$ cat src/rtl/baud_detect_if.sv
// Signal bundle for the autobaud detector: arm/rx toward the detector and
// rate/status back.
interface baud_detect_if;
    logic       arm;
    logic       rx;
    logic [1:0] bd_rate;
    logic       locked;
    logic       busy;
    logic       err;

    modport master (output arm, rx, input bd_rate, locked, busy, err);
    modport slave  (input arm, rx, output bd_rate, locked, busy, err);
endinterface

$ cat src/rtl/baud_detect.sv
// Autobaud detector. It measures the first two low bits of a 0x55 sync
// character on rx and reports the matching standard rate (1200..9600 baud).
//
// state      | meaning
// -----------+-----------------------------------------------------------
// IDLE       | not armed, rx ignored
// WAIT_HIGH  | armed, waiting for the line to be idle high
// WAIT_FALL1 | waiting for the falling edge of the start bit
// MEAS1      | counting the low width of the first bit pair
// GAP        | counting the high width between the two low bits
// MEAS2      | counting the low width of the second bit, compared to MEAS1
// DONE       | rate locked, holds until the next arm
module baud_detect #(
    parameter int CLK_FREQ = 50_000_000
) (
    input  logic          clk,
    input  logic          reset_n,
    baud_detect_if.slave  bd
);
    localparam int P9600 = CLK_FREQ / 9600;
    localparam int P4800 = CLK_FREQ / 4800;
    localparam int P2400 = CLK_FREQ / 2400;
    localparam int P1200 = CLK_FREQ / 1200;
    localparam int T_MIN = P9600 * 3 / 4;
    localparam int T3    = P9600 * 3 / 2;
    localparam int T2    = P4800 * 3 / 2;
    localparam int T1    = P2400 * 3 / 2;
    localparam int T0    = P1200 * 3 / 2;
    localparam int CW    = $clog2(T0 + 1);

    localparam logic [CW-1:0] TMIN_C  = CW'(T_MIN);
    localparam logic [CW-1:0] T3_C    = CW'(T3);
    localparam logic [CW-1:0] T2_C    = CW'(T2);
    localparam logic [CW-1:0] T1_C    = CW'(T1);
    localparam logic [CW-1:0] T0_M1_C = CW'(T0 - 1);
    localparam logic [CW-1:0] ONE_C   = CW'(1);

    localparam logic [2:0] IDLE       = 3'd0;
    localparam logic [2:0] WAIT_HIGH  = 3'd1;
    localparam logic [2:0] WAIT_FALL1 = 3'd2;
    localparam logic [2:0] MEAS1      = 3'd3;
    localparam logic [2:0] GAP        = 3'd4;
    localparam logic [2:0] MEAS2      = 3'd5;
    localparam logic [2:0] DONE       = 3'd6;

    logic          rx_meta, rx_s;
    logic [2:0]    state;
    logic [CW-1:0] count;
    logic [1:0]    c1;
    logic [1:0]    bd_rate_q;
    logic          locked_q, err_q;
    logic          cls_ok;
    logic [1:0]    cls_code;
    logic          at_limit;

    // Returns {valid, rate code}; widths at or beyond T0 never reach here
    // because the counting states abort first.
    function automatic logic [2:0] classify(input logic [CW-1:0] n);
        if (n < TMIN_C)    return 3'b000;
        else if (n < T3_C) return {1'b1, 2'd3};
        else if (n < T2_C) return {1'b1, 2'd2};
        else if (n < T1_C) return {1'b1, 2'd1};
        else               return {1'b1, 2'd0};
    endfunction

    assign {cls_ok, cls_code} = classify(count);
    assign at_limit           = (count == T0_M1_C);

    always_ff @(posedge clk or negedge reset_n) begin
        if (!reset_n) begin
            rx_meta <= 1'b1;
            rx_s    <= 1'b1;
        end else begin
            rx_meta <= bd.rx;
            rx_s    <= rx_meta;
        end
    end

    always_ff @(posedge clk or negedge reset_n) begin
        if (!reset_n) begin
            state     <= IDLE;
            count     <= '0;
            c1        <= 2'd0;
            bd_rate_q <= 2'd0;
            locked_q  <= 1'b0;
            err_q     <= 1'b0;
        end else begin
            err_q <= 1'b0;
            if (bd.arm) begin
                // arm overrides any error or lock decided in the same cycle
                state    <= WAIT_HIGH;
                count    <= '0;
                locked_q <= 1'b0;
            end else begin
                case (state)
                    WAIT_HIGH: begin
                        if (rx_s) state <= WAIT_FALL1;
                    end
                    WAIT_FALL1: begin
                        if (!rx_s) begin
                            state <= MEAS1;
                            count <= ONE_C;
                        end
                    end
                    MEAS1: begin
                        if (!rx_s) begin
                            if (at_limit) begin
                                state <= WAIT_HIGH;
                                count <= '0;
                                err_q <= 1'b1;
                            end else begin
                                count <= count + ONE_C;
                            end
                        end else if (!cls_ok) begin
                            state <= WAIT_HIGH;
                            count <= '0;
                            err_q <= 1'b1;
                        end else begin
                            c1    <= cls_code;
                            state <= GAP;
                            count <= ONE_C;
                        end
                    end
                    GAP: begin
                        if (!rx_s) begin
                            state <= MEAS2;
                            count <= ONE_C;
                        end else if (at_limit) begin
                            state <= WAIT_HIGH;
                            count <= '0;
                            err_q <= 1'b1;
                        end else begin
                            count <= count + ONE_C;
                        end
                    end
                    MEAS2: begin
                        if (!rx_s) begin
                            if (at_limit) begin
                                state <= WAIT_HIGH;
                                count <= '0;
                                err_q <= 1'b1;
                            end else begin
                                count <= count + ONE_C;
                            end
                        end else if (cls_ok && (cls_code == c1)) begin
                            state     <= DONE;
                            count     <= '0;
                            bd_rate_q <= c1;
                            locked_q  <= 1'b1;
                        end else begin
                            state <= WAIT_HIGH;
                            count <= '0;
                            err_q <= 1'b1;
                        end
                    end
                    default: ;
                endcase
            end
        end
    end

    assign bd.bd_rate = bd_rate_q;
    assign bd.locked  = locked_q;
    assign bd.err     = err_q;
    assign bd.busy    = (state != IDLE) && (state != DONE);
endmodule

$ cat src/flat_wrapper.sv
// flat-port wrapper written by rule: the top's interface ports become plain ports
module baud_detect_flat 
#(
    parameter int CLK_FREQ = 50_000_000
)
  (clk, reset_n, bd_arm, bd_rx, bd_bd_rate, bd_locked, bd_busy, bd_err);
  baud_detect_if bd_i ();
  input  logic clk;
  input  logic reset_n;
  input wire logic [$bits(bd_i.arm)-1:0] bd_arm;
  input wire logic [$bits(bd_i.rx)-1:0] bd_rx;
  output wire logic [$bits(bd_i.bd_rate)-1:0] bd_bd_rate;
  output wire logic [$bits(bd_i.locked)-1:0] bd_locked;
  output wire logic [$bits(bd_i.busy)-1:0] bd_busy;
  output wire logic [$bits(bd_i.err)-1:0] bd_err;
  assign bd_i.arm = bd_arm;
  assign bd_i.rx = bd_rx;
  assign bd_bd_rate = bd_i.bd_rate;
  assign bd_locked = bd_i.locked;
  assign bd_busy = bd_i.busy;
  assign bd_err = bd_i.err;
  baud_detect #(.CLK_FREQ(CLK_FREQ)) u_core (.clk(clk), .reset_n(reset_n), .bd(bd_i));
endmodule
$ cat config.mk
export PLATFORM = ihp-sg13g2
export DESIGN_NAME = baud_detect_flat
export DESIGN_NICKNAME = d
export VERILOG_FILES = /design/src/rtl/baud_detect_if.sv /design/src/rtl/baud_detect.sv /design/src/flat_wrapper.sv
export SDC_FILE = /design/constraint.sdc
export NUM_CORES = 1
export LEC_CHECK = 0
export BUFFER_PORTS_ARGS = -buffer_cell sg13g2_buf_2
export CORE_AREA = 35 35 109 112
export CTS_CLUSTER_DIAMETER = 50
export DETAILED_ROUTE_END_ITERATION = 6
export DIE_AREA = 0 0 144 147
export PLACE_DENSITY = 0.77
export SLEW_MARGIN = 20
export SYNTH_ARGS = -nofsm -noshare
export SYNTH_HDL_FRONTEND = slang
export SYNTH_SLANG_ARGS = --single-unit
$ cat constraint.sdc
create_clock -name clk -period 1.8 [get_ports clk]
set_input_delay 0.18 -clock clk [delete_from_list [all_inputs] [get_ports clk]]
set_output_delay 0.18 -clock clk [all_outputs]
set_load 0.02 [all_outputs]
## After elaboration in Yosys (flattened, before gate mapping)

Cells that the tools add are included.

- Muxes and demuxes: 34
- Bitwise gates (word level): 1
- Equality and inequality tests: 10
- $lt $le $gt $ge: 4
- $add $sub $neg: 1
- Reductions and logical operators: 13

Operator list:

| kind | number |
|---|---|
| $mux 16 | 6 |
| $pmux 16 s4 | 1 |
| $mux 3 | 12 |
| $add 16x1->16 const B | 1 |
| $eq 16x16->1 const B | 1 |
| $lt 16x12->1 const B | 1 |
| $lt 16x13->1 const B | 1 |
| $lt 16x14->1 const B | 1 |
| $lt 16x15->1 const B | 1 |
| $pmux 3 s5 | 1 |
| $mux 1 | 13 |
| $reduce_and 4->1 | 2 |
| $eq 3x2->1 const B | 2 |
| $eq 3x3->1 const B | 2 |
| $ne 3x3->1 const B | 2 |
| $reduce_and 3->1 | 2 |
| $reduce_bool 2->1 | 3 |
| $reduce_bool 6->1 | 1 |
| $reduce_bool 5->1 | 1 |
| $eq 3x1->1 const B | 1 |
| $ne 3x2->1 const B | 1 |
| $pmux 1 s3 | 1 |
| $reduce_bool 3->1 | 1 |
| $eq 2x2->1 | 1 |
| other kinds (3) | 4 |

- Logic and storage cells: 71
- Input bits: 4
- Output and inout bits: 5
- Register bits: 27

## Depth between registers and ports, before layout

Gate-level depths: netlist (run 1).

- Depth in word-level cells: 11
- Gate-level depth with buffers: 8

## Least setup slack after synthesis (run 1)

No wires, ideal clock.

- Kind: reg-to-reg
- Start point: register u_core.count[10]
- End point: register u_core.bd_rate_q[1], in the netlist u_core.bd.bd_rate[1]
- Path buffers: 1
- Cell stages (with the launch flop): 9
- Arrival time: 1.234 ns
- Slack: 0.447 ns
- Required time: 1.681 ns
- Setup time: 0.119 ns
- Cell sequence: dfrbpq_1 > and3_1 > buf_8 > nand3_1 > o21ai_1 > o21ai_1 > a221oi_1 > nand3_1 > mux2_1

- Cells in the longest elaborated chain, start to end: 8
- Elaborated cells between the ends (all ways): 11
- Those cells by class: order compare: 4; eq/ne: 1; mux: 4; reduce/logical: 2

RTL lines:

| item | line | text |
|---|---|---|
| start, declared | baud_detect.sv:48 | `logic [CW-1:0] count;` |
| start signal, assigned | baud_detect.sv:112 | `count <= count + ONE_C;` |
| start signal, assigned | baud_detect.sv:133 | `count <= count + ONE_C;` |
| start signal, assigned | baud_detect.sv:143 | `count <= count + ONE_C;` |
| $lt 16x15->1 | baud_detect.sv:62 | `else if (n < T1_C) return {1'b1, 2'd1};` |
| $mux 1 | baud_detect.sv:62 |  |
| $mux 3 | baud_detect.sv:61 | `else if (n < T2_C) return {1'b1, 2'd2};` |
| $mux 3 | baud_detect.sv:60 | `else if (n < T3_C) return {1'b1, 2'd3};` |
| $mux 3 (*) | baud_detect.sv:59 | `if (n < TMIN_C) return 3'b000;` |
| $eq 2x2->1 | baud_detect.sv:145 | `end else if (cls_ok && (cls_code == c1)) begin` |
| $logic_and 1x1->1 (*) | baud_detect.sv:145 |  |
| $reduce_and 4->1 (no source line) (*) | - |  |
| end signal, assigned | baud_detect.sv:84 | `bd_rate_q <= 2'd0;` |
| end signal, assigned | baud_detect.sv:148 | `bd_rate_q <= c1;` |
| end, declared | baud_detect.sv:50 | `logic [1:0] bd_rate_q;` |

Every way passes the cells marked *; elsewhere a longest branch is shown, timed or not.
A chain may end at the register's enable or synchronous reset.

## Worst setup path after layout (run 1)

Same ends and word-level chain as after synthesis.

==> metrics, run 1 <==
Synth area leader dfrbpq_1; tap cells 0; combinational family with the most area after synthesis simple AND/OR/NAND/NOR gates; routability cong. 0.480; slowest stage cell, crit path dfrbpq_1; H-Tree Depth 2; max-capacitance violation count 0; Design Area, Final 3050 sq um; RSZ-0062 raised after global routing false; worst-margin pin slew 0.364 ns; Post-CTS Resized 0; min Tclk post-route 1.50 ns; post-synthesis mux area share 1.88%; Core Area 5310 sq um; Starting DRT DRC Count 52; CTS tree built; CTS Hold Bufs 0; final core utilization 57.5%; Post-DRT Antenna Nets 0; wire length on Metal4 171 um; Root Buffer buf_4; worst skew pair latency 0.19 ns; Inserted Clock Buffers 5; Synth Warn # 1; PwrDens 368 nW/um^2; Max-slew headroom 85.5%; GR Util Metal3 4.81%; CP top delay family simple AND/OR/NAND/NOR gates; dominant synthesized flop cell dfrbpq_1; syn_area_per_cell 15.4 sq um; Vias/cell 6.42; post-synthesis sequential area ratio 45.7%; period utilization 83.5%; WL/cell 21.9 um; setup slack after placement 0.326 ns; post-synthesis cell type count 27; total global routing overflow 0; largest cells by area after synthesis dfrbpq_1 46%, nor2_1 6.8%, xor2_1 5.5%; XOR/XNOR Fraction of Synth Area 8.52%; critical path type reg -> reg; # IOs 9; Critical Path AT 1.58 ns; worst hold slack 0.0907 ns; Initial DRT Pass Iterations 4; Area Growth Syn to Fin 5.39%; Synth top cells by count 27 x dfrbpq_1, 27 x nor2_1, 16 x o21ai_1; ant diodes 0; grt Metal4 use 0.0837%; Gate Count Post-Synth 188; Metal2 WL 2340 um; CTS Sinks 27; DP Area 2970 sq um; CP startpoint kind flip-flop; max-fanout violation count 0; fmax 666 MHz; Routed WL 4480 um; post-CTS setup repair buffer count 0; worst path cell trace and3_1 -> nand3_1 -> o21ai_1 -> o21ai_1 -> a221oi_1 -> nand3_1 -> mux2_1; endpoint class of the critical path flip-flop; Metal3 wire len 1970 um; NumNets Final 210; Die H 147 um; clock-pin slew on the worst setup and hold paths 0.05 ns; Max IR drop VDD 0.00183 V; Total GRT Usage 2.88%; setup TNS 0 ns; Metal2 usage 6.86%; grt peak-use layer Metal2; Int Pwr 0.950 mW; die footprint 21200 sq um; CP required 1.88 ns; CP max FO 8; Sequential Power Share 74.2%; DP HPWL 3430 um; highest cell delay on the worst timing path 0.26 ns; Max Root-Sink Buffers 2; Synth Net Count 192; clock group share of total power 19.7%; leak pwr 152 nW; Worst Slack Setup Final 0.298 ns; CP bufs+invs 0; initial antenna violation count 0; first-pass GRT wire length 7300 um; layout cell share with drive strength beyond 1 7.80%; Min-Delay Path Class in -> reg; post-synthesis simple-gate area fraction 29.3%; Initial Utilization 54.5%; switching power 0.172 mW; DIE WIDTH 144 um; Hold Vio Cnt, Final 0; largest net degree at the start of global routing 9; DR vias 1317; top cell type's share of synthesized area 45.7%; Sw Share 15.3%; mapped cell area 2900 sq um; I/O Buffers 8; final setup vio count 0; DRC viols 0; Logic pwr share 6.1%; status complete, no violations; Final Slew Violations 0; std cell rows 19; flops & latches, synth 27; vias in the first global route 1278; clock skew 0.00263 ns; post-synthesis compound-gate area fraction 11.8%
[power by group through the flow]
stage	clock network (mW)	logic [mW]	registers [mW]
2_1_floorplan	0	0.0441	0.842
3_5_place_dp	0	0.0690	0.844
3_3_place_gp	0	0.0675	0.843
4_1_cts	0.231	0.0694	0.832
6_report	0.221	0.0689	0.833
5_1_grt	0.250	0.0761	0.833
[final cells by class]
class | instances | area, sq um
fill | 297 | 2260
multi-input combinational | 150 | 1490
sequential | 27 | 1320
timing repair buffer | 14 | 116
clock buffer | 5 | 72.6
inverter | 8 | 43.5
clock inverter | 1 | 5.44
[sequential cells by signal (all words and copies together) (netlist names)]
signal             cells
u_core.bd.locked       1
u_core.bd.err          1
u_core.state           3
u_core.c1              2
u_core.rx_s            1
u_core.count          16
u_core.rx_meta         1
u_core.bd.bd_rate      2
[cell usage in the layout, fill, tap and decap left out, drive strengths merged]
master / synthesis / layout
a221oi: 2 / 2
and4: 2 / 2
buf: 3 / 19
a21o: 3 / 3
or2: 7 / 7
nand3: 14 / 14
mux2: 3 / 3
a22oi: 2 / 2
inv: 8 / 9
xnor2: 6 / 6
xor2: 11 / 11
nor2: 28 / 28
nor3: 5 / 5
and3: 2 / 2
a21oi: 12 / 12
and2: 9 / 9
dfrbpq: 27 / 27
nand2b: 6 / 6
nor2b: 4 / 4
nand2: 10 / 10
o21ai: 16 / 16
nand4: 4 / 4
nor4: 4 / 4
[cell families (layout without fill, tap and decap cells)]
logic type             count (synthesis)  count (layout)
AO/OA/AOI/OAI                         35              35
buffers and inverters                 11              28
XOR/XNOR                              17              17
flip-flops                            27              27
multiplexers                           3               3
AND/OR/NAND/NOR                       95              95
[per-stage QoR]
stage | total power [mW] | std cells
after CTS | 1.13 | 205
final | 1.12 | 205
after detailed placement | 0.913 | 199
after global placement | 0.910 | 199
after global routing | 1.16 | 205
after floorplan | 0.886 | 188
[worst register-to-register path, delay by kind of cell (launching register included)]
kind | cells | stage delay [ns]
compound gates | 3 | 0.42
simple gates | 3 | 0.54
mux | 1 | 0.17
flops | 1 | 0.26
[layer usage]
layer | share of wire, % | vias up
Metal2 | 52 | 588
Metal1 | - | 699
Metal5 | 0 | -
Metal3 | 44 | 30
Metal4 | 3.8 | 0
[final timing paths]
kind | startpoint | endpoint | slack [ns] | depth (start not counted)
worst max-delay path | u_core.count[10] | u_core.bd.bd_rate[1] | 0.30 | 7
worst min-delay path | bd_rx | u_core.rx_meta | 0.09 | 2
worst max register to register | u_core.count[10] | u_core.bd.bd_rate[1] | 0.30 | 7
worst min register to register | u_core.rx_meta | u_core.rx_s | 0.20 | 0
max in group asynchronous | reset_n | u_core.count[13] | 1.15 | 3
min in group asynchronous | reset_n | u_core.state[0] | 0.19 | 1
Power figures use the tool's default switching activity.
==> run 2: changes to the inputs <==
--- a/config.mk
+++ b/config.mk
@@ -6,11 +6,11 @@
 export NUM_CORES = 1
 export LEC_CHECK = 0
 export BUFFER_PORTS_ARGS = -buffer_cell sg13g2_buf_2
-export CORE_AREA = 35 35 109 112
+export CORE_AREA = 35 35 110 113
 export CTS_CLUSTER_DIAMETER = 50
 export DETAILED_ROUTE_END_ITERATION = 6
-export DIE_AREA = 0 0 144 147
-export PLACE_DENSITY = 0.77
+export DIE_AREA = 0 0 145 148
+export PLACE_DENSITY = 0.78
 export SLEW_MARGIN = 20
 export SYNTH_ARGS = -nofsm -noshare
 export SYNTH_HDL_FRONTEND = slang
==> constraint.sdc (replaced) <==
create_clock -name clk -period 1.3 [get_ports clk]
set_input_delay 0.13 -clock clk [delete_from_list [all_inputs] [get_ports clk]]
set_output_delay 0.13 -clock clk [all_outputs]
set_load 0.02 [all_outputs]
==> metrics, run 2 (synthesis results as in run 1) <==
fill count 272; GR Util Metal3 5.33%; Worst Slack Setup Final -0.0500 ns; period utilization 104%; switching power 0.257 mW; Starting DRT DRC Count 129; status finished with violations; CP required 1.37 ns; Routed WL 5720 um; Area Growth Syn to Fin 24.3%; worst skew pair latency 0.20 ns; routability cong. 0.494; CP startpoint kind flip-flop; std cell rows 19; I/O Buffers 8; DRC viols 0; failing checks negative setup slack; Sw Share 16.0%; placed insts 231; tap cells 0; CP max FO 4; Min-Delay Path Class in -> reg; Initial DRT Pass Iterations 5; CP bufs+invs 2; r2r startpoint u_core.count[2]; DR vias 1626; clock-pin slew on the worst setup and hold paths 0.05 ns; Biggest register u_core.count; grt peak-use layer Metal2; RSZ-0062 raised after global routing true; Die H 148 um; Int Pwr 1.35 mW; CTS tree built; Max Root-Sink Buffers 2; Post-DRT Antenna Nets 0; initial antenna violation count 0; final setup vio count 9; WL/cell 21.8 um; Critical Path AT 1.42 ns; CTS Sinks 27; DP HPWL 4000 um; vias in the first global route 1518; endpoint class of the critical path flip-flop; Max-slew headroom 90.5%; Design Area, Final 3600 sq um; top flop regs u_core.count (16), u_core.state (3); Root Buffer buf_4; layout cell share with drive strength beyond 1 19.5%; grt Metal4 use 0.291%; most common cell after layout, fill and taps aside buf_1; # IOs 9; fmax 741 MHz; Power, Total 1.61 mW; H-Tree Depth 2; worst-margin pin slew 0.239 ns; slowest stage cell, crit path dfrbpq_2; Total GRT Usage 3.55%; largest net degree at the start of global routing 9; ant diodes 0; clock skew 0.00240 ns; Core Area 5380 sq um; Vias/cell 6.21; Final Slew Violations 0; Inserted Clock Buffers 5; DP Area 3230 sq um; max-fanout violation count 0; clock group share of total power 20.7%; Max IR drop VDD 0.00722 V; die footprint 21500 sq um; Metal2 usage 9.07%; first-pass GRT wire length 8890 um; NumNets Final 265; CP top delay family simple AND/OR/NAND/NOR gates; Min-Delay Startpoint bd_rx; worst path cell trace nor4_2 -> and2_1 -> o21ai_1 -> buf_1 -> and2_1 -> a221oi_1 -> nand3_1 -> buf_2 -> o21ai_1; Initial Utilization 53.8%; highest cell delay on the worst timing path 0.21 ns; DIE WIDTH 145 um; Finished Layout Cells 262; total global routing overflow 0; PwrDens 446 nW/um^2; max reg flops 16; Hold Vio Cnt, Final 0; most frequent cells in the layout 53 x buf_1, 23 x nor2_1, 16 x o21ai_1, 16 x buf_2, 16 x dfrbpq_1; Logic pwr share 7.9%; critical path type reg -> reg; Sequential Power Share 71.4%; leak pwr 130 nW; min Tclk post-route 1.35 ns; max-capacitance violation count 0; worst setup path start u_core.count[2]; worst hold slack 0.0327 ns
## run 2: cell types whose count changed in the layout (fill, tap and decap cells not counted), sizes merged
cell / previous run / this run
buf: 19 / 76
## run 2: worst reg2reg max path: stages, from the launching register on
cell and delay [ns]:
dfrbpq_2 0.21, nor4_2 0.17, and2_1 0.13, o21ai_1 0.08, buf_1 0.09, and2_1 0.07
a221oi_1 0.17, nand3_1 0.15, buf_2 0.12, o21ai_1 0.04
## run 2: repair_timing
action                     in CTS  in global routing
setup endpoints to repair      14                 19
setup buffers                  11                 13
pin swaps                      13                 18
gates resized for setup        16                 11
hold buffers                    0                  0
## run 2: layout make-up
type | instances | area [sq um] | area share, %
sequential | 27 | 1340 | 37.3
multi-input combinational | 150 | 1570 | 43.5
inverter | 8 | 43.5 | 1.21
timing repair buffer | 69 | 553 | 15.4
clock buffer | 7 | 87.1 | 2.42
clock inverter | 1 | 5.44 | 0.151
## run 2: power by group through the flow
stage	Clock (mW)	Sequential, mW	Combinational, mW
2_1_floorplan	0	1.17	0.0611
3_3_place_gp	0	1.16	0.115
3_5_place_dp	0	1.16	0.118
4_1_cts	0.347	1.14	0.123
5_1_grt	0.384	1.14	0.139
6_report	0.333	1.15	0.127
## run 2: layer usage
| layer | vias up | wire length, um |
|---|---|---|
| Metal5 | - | 27 |
| Metal4 | 6 | 404 |
| Metal1 | 818 | - |
| Metal2 | 721 | 3030 |
| Metal3 | 81 | 2260 |
## run 2: final timing paths
| check | cells after the start | slack (ns) | to |
|---|---|---|---|
| setup / recovery | 9 | -0.05 | u_core.state[2] |
| hold / removal | 2 | 0.03 | u_core.rx_meta |
| setup reg to reg | 9 | -0.05 | u_core.state[2] |
| hold reg to reg | 0 | 0.20 | u_core.rx_s |
| max in group asynchronous | 2 | 0.82 | u_core.count[13] |
| min in group asynchronous | 1 | 0.17 | u_core.rx_meta |
## run 2: through the flow
| stage | utilization (%) | setup slack (ns) | setup TNS, ns |
|---|---|---|---|
| detailed placement | 60.1 | -0.0726 | -0.310 |
| global placement | 60.1 | -0.0119 | -0.0451 |
| CTS | 64.6 | -0.00815 | -0.0153 |
| finish | 66.9 | -0.0500 | -0.253 |
| global route | 66.9 | -0.168 | -1.57 |
| floorplan | - | 0.000471 | 0 |
==> run 3: changes to the inputs <==
--- a/config.mk
+++ b/config.mk
@@ -6,12 +6,11 @@
 export NUM_CORES = 1
 export LEC_CHECK = 0
 export BUFFER_PORTS_ARGS = -buffer_cell sg13g2_buf_2
-export CORE_AREA = 35 35 110 113
+export CORE_AREA = 35 35 135 138
 export CTS_CLUSTER_DIAMETER = 50
 export DETAILED_ROUTE_END_ITERATION = 6
-export DIE_AREA = 0 0 145 148
-export PLACE_DENSITY = 0.78
-export SLEW_MARGIN = 20
+export DIE_AREA = 0 0 170 173
+export PLACE_DENSITY = 0.5
 export SYNTH_ARGS = -nofsm -noshare
 export SYNTH_HDL_FRONTEND = slang
 export SYNTH_SLANG_ARGS = --single-unit
==> metrics, run 3 (synthesis results as in run 1) <==
status finished with violations; failing checks negative setup slack; Root Buffer buf_4; CP required 1.37 ns; DR vias 1573; max reg flops 16; vias in the first global route 1590; Max-slew headroom 90.4%; CP bufs+invs 1; grt peak-use layer Metal2; Total GRT Usage 2.67%; critical path type reg -> reg; PwrDens 427 nW/um^2; Max IR drop VDD 0.00370 V; clock skew 0.00979 ns; Worst path depth 8; Metal2 WL 3040 um; Initial DRT Pass Iterations 4; setup slack after placement -0.0903 ns; Inserted Clock Buffers 5; routability cong. 0.470; placed insts 249; max-capacitance violation count 0; worst hold slack 0.0242 ns; Post-DRT Antenna Nets 0; leak pwr 391 nW; Metal3 wire len 2520 um; initial antenna violation count 0; CP max FO 3; Hold Vio Cnt, Final 0; Hold Path Stages 2; Power, Total 1.63 mW; ant diodes 0; top flop regs u_core.count (16), u_core.state (3); CP top delay family simple AND/OR/NAND/NOR gates; CTS Hold Bufs 0; CTS Sinks 27; tap cells 0; max-fanout violation count 0; wire length on Metal4 81 um; final setup vio count 3; total global routing overflow 0; r2r startpoint u_core.count[5]; min Tclk post-route 1.32 ns; DRC viols 0; Routed WL 5640 um; Initial Utilization 29.5%; Min-Delay Startpoint bd_rx; CTS tree built; clock-pin slew on the worst setup and hold paths 0.06 ns; slowest stage cell, crit path dfrbpq_2; worst setup path start u_core.count[5]; # IOs 9; NumNets Final 281; Area Growth Syn to Fin 32.2%; period utilization 102%; first-pass GRT wire length 9170 um; highest cell delay on the worst timing path 0.21 ns; std cell rows 26; Core Area 9810 sq um; DP HPWL 4090 um; WL/cell 20.3 um; most frequent cells in the layout 67 x buf_1, 24 x nor2_1, 16 x o21ai_1, 15 x dfrbpq_1, 14 x nand3_1; most common cell after layout, fill and taps aside buf_1; CP startpoint kind flip-flop; layout cell share with drive strength beyond 1 22.3%; endpoint class of the critical path flip-flop; largest net degree at the start of global routing 9; Vias/cell 5.66; R2R cell count 8; die footprint 29400 sq um; worst setup path end u_core.bd.locked; Max Root-Sink Buffers 2; Biggest register u_core.count; fmax 756 MHz; Critical Path AT 1.39 ns; Min-Delay Path Class in -> reg; setup slack, reg-to-reg -0.02 ns; GR Util Metal3 4.34%; RSZ-0062 raised after global routing true; worst skew pair latency 0.20 ns; Die H 173 um; Final Slew Violations 0; Metal2 usage 6.56%; RR Endpoint u_core.bd.locked; Worst Slack Setup Final -0.0219 ns; worst-margin pin slew 0.241 ns; H-Tree Depth 2; Finished Layout Cells 278; Starting DRT DRC Count 51; worst path cell trace nor4_2 -> and2_1 -> o21ai_1 -> and2_1 -> a221oi_1 -> nand3_1 -> buf_2 -> o21ai_1; grt Metal4 use 0%; I/O Buffers 8; DIE WIDTH 170 um
run 3: final cells by class:
cell class	count	area (sq um)
Inverter	8	45.4
Timing Repair Buffer	85	737
Clock buffer	7	87.1
Multi-Input combinational cell	150	1610
Clock inverter	1	5.44
Sequential cell	27	1340
Fill cell	636	5980
run 3: how the worst min path moves through the flow:
stage | to | slack, ns
after detailed placement | u_core.rx_s | 0.19
final | u_core.rx_meta | 0.02
after floorplan | u_core.rx_meta | 0.18
after global routing | u_core.rx_meta | 0.007
after CTS | u_core.rx_meta | 0.01
after global placement | u_core.rx_s | 0.18
run 3: power by group:
part           switching [mW]  total (mW)  internal (mW)
Clock                   0.192       0.355          0.162
Sequential            0.00707        1.14           1.14
Combinational          0.0822       0.135         0.0528
run 3: stage by stage:
| stage | util [%] | setup TNS, ns | cell area (sq um) |
|---|---|---|---|
| after floorplan | - | 0 | 2900 |
| after global placement | 34.6 | -0.614 | 3390 |
| after detailed placement | 34.6 | -0.418 | 3390 |
| after CTS | 37.9 | -0.0666 | 3720 |
| after global routing | 39.0 | -1.03 | 3830 |
| final | 39.0 | -0.0502 | 3830 |
run 3: what timing repair did:
item / CTS / global route
setup buffers: 19 / 8
pin swaps: 14 / 25
gates resized for setup: 20 / 20
setup endpoints to repair: 7 / 23
run 3: per-layer routing:
layer | up-vias | part of all wire (%)
Metal5 | - | 0
Metal4 | 0 | 1.4
Metal3 | 19 | 45
Metal2 | 704 | 54
Metal1 | 850 | -
